`config.mk`:
```
export PLATFORM = asap7
export DESIGN_NAME = rst_seq_ctrl
export DESIGN_NICKNAME = d
export VERILOG_FILES = /design/src/rtl/clk_rst_pkg.sv /design/src/rtl/us_tick_cnt.sv /design/src/rtl/rst_seq_ctrl.sv
export SDC_FILE = /design/constraint.sdc
export NUM_CORES = 1
export LEC_CHECK = 0
export BUFFER_PORTS_ARGS = -buffer_cell BUFx4_ASAP7_75t_R
export CORE_UTILIZATION = 45
export CORNER = WC
export DETAILED_ROUTE_END_ITERATION = 8
export HOLD_SLACK_MARGIN = 12.0
export PLACE_DENSITY = 0.72
export SLEW_MARGIN = 30
export SYNTH_ARGS = -nofsm -noshare
export SYNTH_HDL_FRONTEND = slang
export SYNTH_SLANG_ARGS = --single-unit
```
`constraint.sdc`:
```
# times in ps, capacitances in fF
create_clock -name clk_sys -period 520 [get_ports clk_sys]
set_clock_uncertainty 20 [all_clocks]
set_input_delay 0 -clock clk_sys [delete_from_list [all_inputs] [get_ports clk_sys]]
set_output_delay 0 -clock clk_sys [all_outputs]
set_load 0.5 [all_outputs]
```
`src/rtl/clk_rst_pkg.sv`:
```
// rtl/clk_rst_pkg.sv - shared state encodings for the reset sequencer
package clk_rst_pkg;

   localparam int SEQ_ST_W = 3;

   typedef enum logic [SEQ_ST_W-1:0] {
      ST_WAIT_LOCK = 3'd0,
      ST_STABLE    = 3'd1,
      ST_CORE      = 3'd2,
      ST_PERIPH    = 3'd3,
      ST_RUN       = 3'd4,
      ST_SOFT_HOLD = 3'd5
   } seq_st_e;

endpackage

```
`src/rtl/us_tick_cnt.sv`:
```
// rtl/us_tick_cnt.sv - microsecond pulse counter with terminal-count hit
module us_tick_cnt #(
   parameter int CNT_W = 16
) (
   input  logic             clk_sys,
   input  logic             rst_n,
   input  logic             clr,
   input  logic             pluse_us,
   input  logic [CNT_W-1:0] target,
   output logic             hit
);

   logic [CNT_W-1:0] count;

   always_ff @(posedge clk_sys) begin
      if (!rst_n || clr) begin
         count <= '0;
      end else if (pluse_us) begin
         count <= count + CNT_W'(1);
      end
   end

   // hit fires on the pulse that completes the target, so the owner leaves on that edge
   assign hit = (target == '0) || (pluse_us && (count == target - CNT_W'(1)));

endmodule

```
`src/rtl/rst_seq_ctrl.sv`:
```
// rtl/rst_seq_ctrl.sv - PLL-qualified ordered release of core, periph and io resets
module rst_seq_ctrl
   import clk_rst_pkg::*;
#(
   parameter int LOCK_WAIT_US = 100,
   parameter int STAGE_GAP_US = 10,
   parameter int SOFT_HOLD_US = 5,
   parameter int CNT_W        = 16
) (
   input  logic                clk_sys,
   input  logic                rst_n,
   input  logic                pluse_us,
   input  logic                pll_locked,
   input  logic                soft_rst_req,
   output logic                rst_n_core,
   output logic                rst_n_periph,
   output logic                rst_n_io,
   output logic                seq_done,
   output logic [SEQ_ST_W-1:0] seq_state
);

   seq_st_e          state_q;
   seq_st_e          state_d;
   logic             hit;
   logic             cnt_clr;
   logic             counting;
   logic [CNT_W-1:0] target;

   always_comb begin
      target   = '0;
      counting = 1'b1;
      case (state_q)
         ST_STABLE:    target = CNT_W'(LOCK_WAIT_US);
         ST_CORE:      target = CNT_W'(STAGE_GAP_US);
         ST_PERIPH:    target = CNT_W'(STAGE_GAP_US);
         ST_SOFT_HOLD: target = CNT_W'(SOFT_HOLD_US);
         default:      counting = 1'b0;
      endcase
   end

   assign cnt_clr = (state_d != state_q) || !counting;

   us_tick_cnt #(
      .CNT_W (CNT_W)
   ) u_tick (
      .clk_sys  (clk_sys),
      .rst_n    (rst_n),
      .clr      (cnt_clr),
      .pluse_us (pluse_us),
      .target   (target),
      .hit      (hit)
   );

   always_comb begin
      state_d = state_q;
      case (state_q)
         ST_WAIT_LOCK: if (pll_locked)   state_d = ST_STABLE;
         ST_STABLE:    if (hit)          state_d = ST_CORE;
         ST_CORE:      if (hit)          state_d = ST_PERIPH;
         ST_PERIPH:    if (hit)          state_d = ST_RUN;
         ST_RUN:       if (soft_rst_req) state_d = ST_SOFT_HOLD;
         ST_SOFT_HOLD: if (hit)          state_d = ST_STABLE;
         default:                        state_d = ST_WAIT_LOCK;
      endcase
      // lock loss overrides soft requests and counter expiry alike
      if (!pll_locked) begin
         state_d = ST_WAIT_LOCK;
      end
   end

   always_ff @(posedge clk_sys) begin
      if (!rst_n) begin
         state_q      <= ST_WAIT_LOCK;
         rst_n_core   <= 1'b0;
         rst_n_periph <= 1'b0;
         rst_n_io     <= 1'b0;
         seq_done     <= 1'b0;
         seq_state    <= '0;
      end else begin
         state_q      <= state_d;
         rst_n_core   <= (state_d == ST_CORE) || (state_d == ST_PERIPH) || (state_d == ST_RUN);
         rst_n_periph <= (state_d == ST_PERIPH) || (state_d == ST_RUN);
         rst_n_io     <= (state_d == ST_RUN);
         seq_done     <= (state_d == ST_RUN);
         seq_state    <= state_d;
      end
   end

endmodule
```
Word level (Yosys, flattened, before mapping)
Index checks and enable logic that the tools add are counted.
{"block": "classes", "n_reduce_logical": 13, "n_mux": 9, "n_eq_ne": 10, "addsub": 2}
{"operator": "7-bit case mux with 3 select lines", "count": 1}
{"operator": "3-bit two-way mux", "count": 6}
{"operator": "3-bit case mux with 6 select lines", "count": 1}
{"operator": "16-bit by 1-bit adder with 16-bit output, second input constant", "count": 1}
{"operator": "16-bit equality test", "count": 1}
{"operator": "16-bit logical NOT", "count": 1}
{"operator": "3-bit by 2-bit equality test with 1-bit output, second input constant", "count": 4}
{"operator": "3-bit equality test, second input constant", "count": 3}
{"operator": "7-bit by 1-bit subtractor with 8-bit output, second input constant", "count": 1}
{"operator": "1-bit logical OR", "count": 6}
{"operator": "4-bit OR reduction", "count": 1}
{"operator": "3-bit by 1-bit equality test with 1-bit output, second input constant", "count": 1}
{"operator": "3-bit logical NOT", "count": 1}
{"operator": "3-bit inequality test", "count": 1}
{"operator": "1-bit logical NOT", "count": 2}
{"operator": "2-bit OR reduction", "count": 1}
{"operator": "1-bit logical AND", "count": 1}
{"operator": "1-bit two-way mux", "count": 1}
{"block": "totals", "input_bits": 5, "output_inout_bits": 7, "register_bits": 22, "elab_cells": 39}

Logic depth before layout (Yosys ltp)
Gate-level depths: netlist of run 1.
{"block": "logic_depth", "word_depth": 13, "depth_mapped": 11, "ltp_nobuf": 8}

Cells and area by module
Synthesis of run 1 repeated with hierarchy kept, for this count alone.
{"block": "hier_totals", "cells_unflattened": 180, "area_unflattened_um2": 22.905}
{"mod": "us_tick_cnt", "n_inst": 1, "cells_per_inst": 139, "seq_area_each_um2": 4.666, "area_per_inst_um2": 17.773}
{"mod": "rst_seq_ctrl", "n_inst": 1, "cells_per_inst": 41, "seq_area_each_um2": 1.750, "area_per_inst_um2": 5.132}

Worst setup path after synthesis of run 1
OpenSTA, ideal clock, no wires.
{"block": "synth_timing", "kind": "register to register", "from": "register u_tick.count[0]", "to": "register u_tick.count[5]", "path_stages_with_launch": 11, "t_arrival_ps": 505.5, "setup_slack_ps": -35.5, "t_required_ps": 470.0, "cell_sequence": "DFFHQNx1 > XOR2x1 > AND4x1 > OA21x2 > OA211x2 > AND4x1 > OR5x1 > OA21x2 > BUFx12f > BUFx12f > AOI21x1"}
{"block": "synth_via", "elab_chain_len": 9, "elab_cells_between_ends": 13, "classes_between": "add/sub: 1; eq/ne: 2; mux: 6; reduce/logical: 4"}
{"item": "start: declaration", "line": "us_tick_cnt.sv:13", "rtl": "logic [CNT_W-1:0] count;"}
{"item": "start signal: assignment", "line": "us_tick_cnt.sv:19", "rtl": "count <= count + CNT_W'(1);"}
{"item": "16-bit equality test", "line": "us_tick_cnt.sv:24", "rtl": "assign hit = (target == '0) || (pluse_us && (count == target - CNT_W'(1)));"}
{"item": "1-bit logical AND", "line": "us_tick_cnt.sv:24"}
{"item": "1-bit logical OR", "line": "us_tick_cnt.sv:24"}
{"item": "3-bit two-way mux (on tied branches)"}
{"item": "3-bit case mux with 6 select lines", "line": "rst_seq_ctrl.sv:56", "rtl": "case (state_q)"}
{"item": "3-bit two-way mux", "line": "rst_seq_ctrl.sv:66", "rtl": "if (!pll_locked) begin"}
{"item": "3-bit inequality test", "line": "rst_seq_ctrl.sv:41", "rtl": "assign cnt_clr = (state_d != state_q) || !counting;"}
{"item": "1-bit logical OR", "line": "rst_seq_ctrl.sv:41"}
{"item": "1-bit logical OR", "line": "us_tick_cnt.sv:16", "rtl": "if (!rst_n || clr) begin"}
Parallel ways exist; a longest one is shown, timed or not.
A chain may end at the register's enable or synchronous reset.

Worst setup path in the final report of run 1
{"block": "layout_timing", "from": "register state_q[2]", "to": "register u_tick.count[5]"}
{"block": "layout_via", "elab_chain_len": 13, "elab_cells_between_ends": 26, "classes_between": "add/sub: 1; eq/ne: 7; mux: 9; reduce/logical: 9"}
{"item": "start: declaration", "line": "rst_seq_ctrl.sv:22", "rtl": "seq_st_e state_q;"}
{"item": "start signal: assignment", "line": "rst_seq_ctrl.sv:80", "rtl": "state_q <= state_d;"}
{"item": "3-bit by 2-bit equality test with 1-bit output", "line": "rst_seq_ctrl.sv:32, rst_seq_ctrl.sv:56"}
{"item": "2-bit OR reduction (no source line)"}
{"item": "7-bit case mux with 3 select lines", "line": "rst_seq_ctrl.sv:32", "rtl": "case (state_q)"}
{"item": "7-bit by 1-bit subtractor with 8-bit output", "line": "us_tick_cnt.sv:24"}
{"item": "16-bit equality test", "line": "us_tick_cnt.sv:24"}
{"item": "1-bit logical AND", "line": "us_tick_cnt.sv:24"}
{"item": "1-bit logical OR", "line": "us_tick_cnt.sv:24"}
{"item": "3-bit two-way mux (on tied branches)"}
{"item": "3-bit case mux with 6 select lines", "line": "rst_seq_ctrl.sv:56"}
{"item": "3-bit two-way mux", "line": "rst_seq_ctrl.sv:66"}
{"item": "3-bit inequality test", "line": "rst_seq_ctrl.sv:41"}
{"item": "1-bit logical OR (*)", "line": "rst_seq_ctrl.sv:41"}
{"item": "1-bit logical OR (*)", "line": "us_tick_cnt.sv:16"}
Every way passes the cells marked *; elsewhere a longest branch is shown, timed or not.

==> summary.txt, run 1 <==
Timing
  • Final period util: 103%
  • Hold Violations, Final: 0
  • Worst slew pin tran: 77.8 ps
  • Final setup TNS: -180 ps
  • Unrepaired setup endpoints after global routing: true
  • Relative slew slack: between 70% and 80%
  • F_max: about 1900 MHz
  • Worst setup margin: -14.2 ps
  • Hold slack: between 20 and 25 ps
  • Final setup vio count: 19
  • Max Slew Vio Count: 0
  • Shortest period the worst path allows: 534 ps

Power and ir drop
  • Flop pwr share: a little under two thirds
  • Clock Power Share: between 20% and 30%
  • Switch share: 23.2%
  • Leak pwr: 373 nW
  • Switching pwr: 0.0144 mW
  • Pwr dens: approximately 2400 nW/µm²
  • Max rail drop VDD: between 0.7 and 0.8 mV
  • Int Pwr: ~0.047 mW
  • Combinational share of power: about 11%

Floorplan
  • Initial Util: between 40% and 50%
  • Io pins: 12
  • Die height: around 8.7 µm
  • Core box area: about 43 µm²
  • Die Width: 8.74 µm
  • Die area: about 76 µm²
  • Num rows: 24

Yosys
  • Synth unique cells: 32
  • Share of the synthesized area in the top cell type: between 30% and 40%
  • Synthesized area per cell: about 0.13 µm²
  • Ys async rst share: 0%
  • Post-synth top cells: DFFHQNx1 (22), NAND2x1 (13), INVx1 (12), NOR2x2 (10), OR3x1 (10)
  • Syn nets: between 150 and 200
  • Syn. warnings: 1
  • Mapped Cells: between 150 and 200
  • Area contributors post-synth: DFFHQNx1 (31%), NOR2x2 (7.1%), XNOR2x2 (7.1%), NAND2x1 (5.6%), OAI21x1 (4.6%)
  • Yosys top cell by area: DFFHQNx1
  • Most frequent cell after synthesis: DFFHQNx1
  • Synthesized cell area: about 20 µm²
  • Seq cells post-synth: 22
  • Register area share after synthesis: between 30% and 40%
  • Main synth FF type: DFFHQNx1

Detailed routing
  • Avg WL per Cell: around 1.3 µm
  • M4 wire len: ~20 µm
  • Vias: 1470
  • Post-Route WL: between 300 and 400 µm
  • Antenna Nets Post-Route: 0
  • M3 Wirelength: between 150 and 200 µm
  • Vias per cell: 5.72
  • DRC: 0
  • Max layer used: M5
  • Iter 0 DRT Violations: 14
  • Routed length on M2: approximately 130 µm
  • Detailed Routing Iterations Pass 1: 2

Clocking
  • Num CTS Buffers: 3
  • Htree depth: 1
  • CTS clk-pin slew, worst paths: approximately 56 ps
  • CTS max path bufs: 2
  • CTS tree: done
  • CTS Root Cell: BUFx2
  • Latest clock arrival within the worst-skew pair: 71 ps
  • Sink Count: 22

Setup path
  • Reg2reg path depth: 10
  • Worst Path Arrival: about 570 ps
  • Crit end category: flop
  • Worst Path Required: between 500 and 600 ps
  • CP startpoint kind: flop
  • WS Path Type: reg -> reg
  • Crit path max fanout: 8

Status
  • Status: finished, violations left
  • Failing checks: negative setup slack

Cells and area
  • Syn-to-layout area delta: 26.8%
  • Area occupied by multi-input gates: around 12 µm²
  • Register area: around 6.4 µm²
  • Fill count: approximately 220
  • Nets@finish: approximately 220
  • Share of cells above drive strength 1: approximately 50%
  • # diodes: 0

Global routing
  • Largest net degree at the start of global routing: 12
  • Grt total ovfl: 0
  • Global-route wire length before repair: approximately 600 µm
  • All-Layer GR Usage: 5.91%
  • Number of global-route vias before repair: about 1400

Worst hold path
  • Worst Hold Class: in -> reg
  • Cells on Worst Hold Path: 6

Placement
  • Final HPWL DP: around 280 µm
  • Worst slack, placed: -21.2 ps
  • GP Congestion: between 0.4 and 0.5
  • Port bufs: 11

Run
  • Max Cap Viol: 0
[per-layer routing]
metal	vias up	global-route usage, %
M2	789	11.6
M1	632	-
M4	10	1.93
M7	-	0
M5	0	1.68
M6	0	0
M3	39	13.2
[stage by stage]
stage                     cells  cell area, µm²  power (mW)  util, %
after floorplan             155            20.5      0.0452        -
after global placement      242            24.8      0.0469     57.1
after global routing        257            26.0      0.0636     59.8
after CTS                   257            25.9      0.0622     59.8
final                       257            26.0      0.0621     59.8
after detailed placement    242            24.8      0.0469     57.1
[what timing repair did]
item                       CTS  global route
resized for setup            1             1
hold buffers                 9             0
hold endpoints to repair     8             0
pin swaps                   22             3
gates cloned                 0             0
setup buffers                3             0
setup endpoints to repair   18            19
[cell usage in the layout, fill, tap and decap left out, types with 2 or more instances in the layout]
master / netlist / layout
OR5x1: 3 / 3
AOI21x1: 3 / 3
DFFHQNx1: 22 / 22
AND2x2: 2 / 2
BUFx3: 1 / 5
XNOR2x2: 9 / 9
NOR2x2: 10 / 11
AND3x1: 7 / 6
AND4x1: 8 / 8
AO21x1: 5 / 5
BUFx4: 0 / 11
OR4x1: 2 / 2
OA21x2: 7 / 7
BUFx6f: 2 / 3
OR3x1: 10 / 10
NOR2x1: 6 / 5
INVx1: 12 / 12
NAND2x1: 13 / 13
INVx2: 3 / 3
OAI21x1: 8 / 8
BUFx2: 3 / 43
OA211x2: 2 / 2
OR2x2: 6 / 6
[area by class of cell]
cell class                      count  share of cell area (%)
Inverter                           15                    2.70
Timing Repair Buffer               59                    18.9
Sequential cell                    22                    24.7
Clock buffer                        3                   0.843
Tap cell                           48                    5.39
Multi-Input combinational cell    110                    47.4
[registers in the layout (all words and copies together) (netlist names)]
signal,cells
rst_n_periph,1
rst_n_core,1
state_q,3
u_tick.count,16
seq_done,1
[power groups by stage]
| stage | logic [mW] | registers, mW | clock network (mW) |
|---|---|---|---|
| 2_1_floorplan | 0.00394 | 0.0412 | 0 |
| 3_3_place_gp | 0.00568 | 0.0412 | 0 |
| 3_5_place_dp | 0.00574 | 0.0412 | 0 |
| 4_1_cts | 0.00672 | 0.0394 | 0.0160 |
| 5_1_grt | 0.00698 | 0.0395 | 0.0171 |
| 6_report | 0.00673 | 0.0394 | 0.0159 |
[worst paths after layout]
path,slack (ps),to,start
worst max-delay path,-14,u_tick.count[5],state_q[2]
worst min-delay path,24,u_tick.count[0],pluse_us
worst max register to register,-14,u_tick.count[5],state_q[2]
worst min register to register,89,u_tick.count[13],u_tick.count[13]
[critical path: stages (launching register included)]
cell and delay, ps:
DFFHQNx1 91, BUFx3 39, XOR2x1 37, AND4x1 27, OA21x2 38, OA211x2 59, AND4x1 29, OR5x1 65
OA21x2 46, BUFx6f 40, AOI21x1 23
[cells by family after synthesis]
| logic type | after synthesis | share of synthesized area (%) |
|---|---|---|
| buffers and inverters | 23 | 8.90 |
| AND/OR/NAND/NOR | 69 | 33.9 |
| flip-flops | 22 | 31.3 |
| AO/OA/AOI/OAI | 29 | 16.3 |
| XOR/XNOR | 12 | 9.54 |
Power figures use the tool's default switching activity.
==> inputs of run 2 (changes only) <==
--- a/config.mk
+++ b/config.mk
@@ -10,6 +10,7 @@
 export CORNER = WC
 export DETAILED_ROUTE_END_ITERATION = 8
 export HOLD_SLACK_MARGIN = 12.0
+export MAX_ROUTING_LAYER = M5
 export PLACE_DENSITY = 0.72
 export SLEW_MARGIN = 30
 export SYNTH_ARGS = -nofsm -noshare
--- a/constraint.sdc
+++ b/constraint.sdc
@@ -3,4 +3,4 @@
 set_clock_uncertainty 20 [all_clocks]
 set_input_delay 0 -clock clk_sys [delete_from_list [all_inputs] [get_ports clk_sys]]
 set_output_delay 0 -clock clk_sys [all_outputs]
-set_load 0.5 [all_outputs]
+set_load 1 [all_outputs]
==> run 2 against run 1 <==
The flow still finishes with violations (negative setup slack). Final area up 2.0%. Critical path type unchanged. Sequential power barely moved. Core utilization increased by 1.2 points. Cell count grew 1.6%. Via count is 3.0% higher. Global-route usage increased by 2.4 points. Non-clock buffer count grew 3. Flip-flop and latch count stayed put. Register-to-register slack got worse by 3 ps. First-iteration DRC count grew to 3.2 times the previous value. Power rose by 4.7%. Routed wire length increased by 8.1%.
==> summary.txt, run 2 (same netlist as run 1, synthesis figures left out) <==
Detailed routing
  • Antenna Nets Post-Route: 0
  • Vias per cell: between 5 and 6
  • M3 Wirelength: between 200 and 250 µm
  • Routed length on M2: between 100 and 150 µm
  • DRC: 0
  • Detailed Routing Iterations Pass 1: 2
  • Avg WL per Cell: ~1.4 µm
  • M4 wire len: approximately 15 µm
  • Post-Route WL: approximately 370 µm
  • Iter 0 DRT Violations: 45
  • Vias: 1514

Timing
  • Relative slew slack: about three quarters
  • Shortest period the worst path allows: about 540 ps
  • Final setup vio count: 18
  • Max Slew Vio Count: 0
  • Final period util: 103%
  • Worst slew pin tran: about 82 ps
  • Unrepaired setup endpoints after global routing: true
  • Hold Violations, Final: 0
  • Final setup TNS: -153 ps
  • Hold slack: 25.5 ps
  • Worst setup margin: -16.9 ps
  • F_max: roughly 1900 MHz

Setup path
  • Crit-path slowest cell: DFFHQNx1
  • CP max stage delay: between 100 and 150 ps
  • Worst Path Required: about 550 ps
  • R2r startpoint: state_q[1]
  • Crit path max fanout: 8
  • Worst Path Arrival: ~570 ps
  • Crit end category: flop
  • CP startpoint kind: flop
  • R2R Setup Slk: -17 ps
  • Critical path, cell by cell: NAND2x1 -> AO21x1 -> OAI22x1 -> OA211x2 -> AND4x1 -> OR5x1 -> OA21x2 -> BUFx6f -> NOR2x1
  • WS Path Type: reg -> reg
  • Capturing point of the worst reg2reg path: u_tick.count[14]
  • Reg2reg path depth: 9

Cells and area
  • Commonest non-fill, non-tap cell in the layout: BUFx2
  • End-of-flow core utilization: 61.0%
  • # diodes: 0
  • Final instance area: 26.5 µm²
  • Syn-to-layout area delta: 29.3%
  • Share of cells above drive strength 1: 52.1%
  • Most frequent cells in the layout: BUFx2 (44), DFFHQNx1 (22), NAND2x1 (13), NOR2x2 (13), INVx1 (12)
  • Largest Register: u_tick.count
  • Nets@finish: around 220
  • Number of flip-flops in the largest register: 16
  • Regs by FF count: u_tick.count: 16 flops, state_q: 3 flops
  • Layout Cells excl Fill: ~260

Power and ir drop
  • Max rail drop VDD: 0.746 mV
  • Pwr dens: between 2000 and 2500 nW/µm²
  • Tot Pwr: around 0.065 mW
  • Leak pwr: roughly 380 nW

Global routing
  • Grt total ovfl: 0
  • All-Layer GR Usage: about 8.3%
  • M3 usage: 15.0%
  • M4 usage: between 1.5 and 2%
  • GR peak layer: M3
  • Global-route wire length before repair: approximately 640 µm
  • M2 Use GR: ~13%
  • Number of global-route vias before repair: 1517
  • Largest net degree at the start of global routing: 14

Placement
  • Worst slack, placed: -16.7 ps
  • Port bufs: 11
  • GP Congestion: ~0.57
  • Placed inst area: 24.4 µm²
  • Placed cells: approximately 240
  • Final HPWL DP: approximately 290 µm

Clocking
  • Htree depth: 1
  • CTS clk-pin slew, worst paths: around 60 ps
  • Latest clock arrival within the worst-skew pair: 73 ps
  • CTS Root Cell: BUFx2
  • Num CTS Buffers: 3
  • CTS tree: done
  • CTS max path bufs: 2
  • Sink Count: 22

Floorplan
  • Num rows: 24
  • Core box area: ~43 µm²
  • Die area: around 76 µm²
  • Initial Util: a little under half
  • Die height: around 8.7 µm
  • Io pins: 12
  • Die Width: 8.74 µm

Worst hold path
  • Hold path start: rst_n
  • Cells on Worst Hold Path: 5
  • Hold Crit Endpoint: state_q[2]
  • Worst Hold Class: in -> reg

Status
  • Failing checks: negative setup slack
  • Status: finished, violations left

Run
  • Max Cap Viol: 0
-- run 2: cell count changes in the layout (fill, tap and decap cells not counted) --
cell / previous run / this run
BUFx3: 5 / 8
BUFx6f: 3 / 1
INVx3: 0 / 2
NOR2x1: 5 / 3
NOR2x2: 11 / 13
BUFx12f: 0 / 1
BUFx2: 43 / 44
INVx2: 3 / 2
-- run 2: how the worst max path moves through the flow --
stage          cells after the start          endpoint       start
2_1_floorplan                     10   u_tick.count[5]  state_q[0]
5_1_grt                            9   u_tick.count[5]  state_q[0]
3_5_place_dp                      11   u_tick.count[5]  state_q[2]
6_report                           9  u_tick.count[14]  state_q[1]
4_1_cts                            9   u_tick.count[5]  state_q[0]
3_3_place_gp                      11   u_tick.count[5]  state_q[2]
-- run 2: metal layers --
layer | up-vias | part of all wire [%]
M1 | 638 | -
M2 | 824 | 37
M3 | 44 | 58
M4 | 8 | 4.0
M5 | 0 | 1.3
M6 | 0 | 0
M7 | - | 0
-- run 2: where the power goes --
part           total [mW]  leakage, nW  switching [mW]  internal, mW
Combinational     0.00745          322         0.00326       0.00387
Clock              0.0181         3.89          0.0128       0.00537
Sequential         0.0395         55.4        0.000177        0.0393
Total              0.0651          382          0.0162        0.0485
-- run 2: worst max-delay path, delay by kind of cell, from the launching register on --
kind,cells,cell delay [ps]
buffers and inverters,1,42
flip-flops,1,112
AND/OR/NAND/NOR,4,165
AO/OA/AOI/OAI,4,174
-- run 2: layout make-up --
| type | count | area, µm² |
|---|---|---|
| fill | 230 | 16.9 |
| timing repair buffer | 62 | 5.22 |
| sequential | 22 | 6.42 |
| tap | 48 | 1.40 |
| multi-input combinational | 110 | 12.4 |
| inverter | 15 | 0.714 |
| clock buffer | 3 | 0.219 |
| clock inverter | 1 | 0.0729 |
-- run 2: repair_timing --
action	4_1_cts	5_1_grt
setup buffers	6	3
pin swaps	7	9
gates resized for setup	6	5
endpoints found under the setup margin	18	19
hold buffers	10	0
hold endpoints to repair	8	0
==> inputs of run 3 (changes only) <==
--- a/config.mk
+++ b/config.mk
@@ -6,12 +6,12 @@
 export NUM_CORES = 1
 export LEC_CHECK = 0
 export BUFFER_PORTS_ARGS = -buffer_cell BUFx4_ASAP7_75t_R
-export CORE_UTILIZATION = 45
+export CORE_UTILIZATION = 54
 export CORNER = WC
 export DETAILED_ROUTE_END_ITERATION = 8
 export HOLD_SLACK_MARGIN = 12.0
 export MAX_ROUTING_LAYER = M5
-export PLACE_DENSITY = 0.72
+export PLACE_DENSITY = 0.82
 export SLEW_MARGIN = 30
 export SYNTH_ARGS = -nofsm -noshare
 export SYNTH_HDL_FRONTEND = slang
==> run 3 against run 2 <==
Flip-flop and latch count stayed put. Die area is 13% lower. Cell count is 1.1% lower. Register-to-register slack hardly changed. Clock power is 7% higher. Routed wire length is 2.2% higher. Largest cell class unchanged. The flow still finishes with violations (negative setup slack). Clock-buffer cell count is 1 higher. Hold slack worse by 0.18 ps. Sequential power hardly changed. Worst setup slack worse by 0.49 ps. Via count is 0.73% higher. Critical path depth stayed put.
==> summary.txt, run 3 (same netlist as run 1, synthesis figures left out) <==
Worst hold path
  • Hold path start: pll_locked
  • Worst Hold Class: in -> reg
  • Cells on Worst Hold Path: 4
  • Hold Crit Endpoint: seq_done

Clocking
  • Num CTS Buffers: 3
  • CTS tree: done
  • Htree depth: 1
  • CTS clk-pin slew, worst paths: approximately 57 ps
  • CTS max path bufs: 2
  • CTS Root Cell: BUFx2
  • Latest clock arrival within the worst-skew pair: between 70 and 80 ps
  • Sink Count: 22

Setup path
  • Worst Path Arrival: roughly 570 ps
  • Critical path, cell by cell: NAND2x1 -> AO21x1 -> OAI22x1 -> OA211x2 -> AND4x1 -> OR5x1 -> OA21x2 -> BUFx6f -> NOR2x1
  • Levels on crit path: 9
  • R2R Setup Slk: -17 ps
  • WS Path Type: reg -> reg
  • Worst Path Required: approximately 550 ps
  • Crit-path slowest cell: DFFHQNx1
  • Crit path max fanout: 8
  • Buffers and inverters on the worst path: 1
  • CP top delay family: compound AO/OA/AOI/OAI gates
  • Crit end category: flop
  • CP max stage delay: about 110 ps
  • Capturing point of the worst reg2reg path: u_tick.count[14]
  • Reg2reg path depth: 9
  • CP startpoint kind: flop
  • R2r startpoint: state_q[0]

Status
  • Status: finished, violations left
  • Failing checks: negative setup slack

Detailed routing
  • Iter 0 DRT Violations: 11
  • Vias per cell: 5.91
  • DRC: 0
  • Antenna Nets Post-Route: 0
  • Avg WL per Cell: 1.47 µm
  • Detailed Routing Iterations Pass 1: 2
  • M4 wire len: ~22 µm
  • Post-Route WL: ~380 µm
  • Routed length on M2: 137 µm
  • M3 Wirelength: approximately 210 µm
  • Vias: between 1500 and 2000

Cells and area
  • Syn-to-layout area delta: 28.5%
  • Regs by FF count: u_tick.count: 16 flops, state_q: 3 flops
  • Most frequent cells in the layout: BUFx2 (47), DFFHQNx1 (22), NAND2x1 (13)
  • Largest Register: u_tick.count
  • Register area: 6.42 µm²
  • Nets@finish: between 200 and 250
  • Commonest non-fill, non-tap cell in the layout: BUFx2
  • Share of cells above drive strength 1: between 50% and 60%
  • # diodes: 0
  • Area occupied by multi-input gates: approximately 12 µm²
  • Layout Cells excl Fill: 258
  • Number of flip-flops in the largest register: 16
  • Final instance area: approximately 26 µm²
  • Fill count: approximately 160

Timing
  • Worst setup margin: -17.4 ps
  • Relative slew slack: between 60 and 70%
  • Hold slack: roughly 25 ps
  • Unrepaired setup endpoints after global routing: true
  • Hold Violations, Final: 0
  • Max Slew Vio Count: 0
  • Worst slew pin tran: slightly below 100 ps
  • Final setup vio count: 19
  • F_max: 1860 MHz
  • Final period util: 103%
  • Shortest period the worst path allows: approximately 540 ps

Power and ir drop
  • Leak pwr: about 380 nW
  • Pwr dens: around 2500 nW/µm²
  • Tot Pwr: 0.0660 mW
  • Max rail drop VDD: 1.09 mV

Placement
  • Placed inst area: between 20 and 25 µm²
  • GP Congestion: 0.538
  • Placed cells: between 200 and 250
  • Worst slack, placed: -19.3 ps
  • Port bufs: 11
  • Final HPWL DP: around 280 µm

Floorplan
  • Die area: 66.5 µm²
  • Io pins: 12
  • Core box area: between 30 and 40 µm²
  • Die Width: 8.16 µm
  • Initial Util: between 50% and 60%
  • Num rows: 22
  • Die height: slightly above 8 µm

Global routing
  • Grt total ovfl: 0
  • Largest net degree at the start of global routing: 13
  • Global-route wire length before repair: about 650 µm
  • All-Layer GR Usage: 9.74%
  • Number of global-route vias before repair: around 1500

Run
  • Max Cap Viol: 0
[run 3: changes by cell type in the layout (fill, tap and decap cells not counted), sizes merged]
cell  before  now
INV       16   15
BUF       65   67
[run 3: routing by layer]
layer / GRT usage [%] / part of all wire (%) / vias up
M1: - / - / 641
M2: 15.1 / 36 / 816
M3: 17.4 / 56 / 58
M4: 1.67 / 5.8 / 10
M5: 1.69 / 1.6 / 0
M6: - / 0 / 0
M7: - / 0 / -
[run 3: worst max path at each step]
stage | start | slack [ps] | to
4_1_cts | state_q[1] | -13 | u_tick.count[5]
3_3_place_gp | state_q[2] | -7 | u_tick.count[5]
5_1_grt | state_q[1] | -27 | rst_n_core
6_report | state_q[0] | -17 | u_tick.count[14]
3_5_place_dp | state_q[2] | -19 | u_tick.count[5]
2_1_floorplan | state_q[0] | -33 | u_tick.count[5]
[run 3: layout make-up]
| type | instances | area share (%) |
|---|---|---|
| Multi-Input combinational cell | 110 | 46.8 |
| Sequential cell | 22 | 24.4 |
| Inverter | 15 | 2.66 |
| Tap cell | 44 | 4.88 |
| Timing Repair Buffer | 63 | 20.0 |
| Clock buffer | 4 | 1.27 |
[run 3: per-stage QoR]
stage               util [%]  TNS, ps
finish                  72.6     -226
global route            72.6     -424
CTS                     71.6    -97.0
detailed placement      66.5     -220
global placement        66.5    -43.4
floorplan                  -     -349
[run 3: worst register-to-register path, stage by stage, from the launching register on]
cell      delay, ps
DFFHQNx1        113
NAND2x1          56
AO21x1           41
OAI22x1          22
OA211x2          67
AND4x1           29
OR5x1            59
OA21x2           49
BUFx6f           42
NOR2x1           20
[run 3: report_power, final]
part / total (mW) / internal [mW] / switching [mW] / leakage [nW]
registers: 0.0395 / 0.0392 / 0.000186 / 55.4
clock network: 0.0194 / 0.00738 / 0.0120 / 4.71
logic: 0.00713 / 0.00367 / 0.00313 / 321
[run 3: what timing repair did]
action / 4_1_cts / 5_1_grt
pin swaps: 19 / 13
endpoints found under the setup margin: 18 / 20
hold buffers: 10 / 0
endpoints found under the hold margin: 8 / 0
resized for setup: 4 / 2
setup buffers: 9 / 3
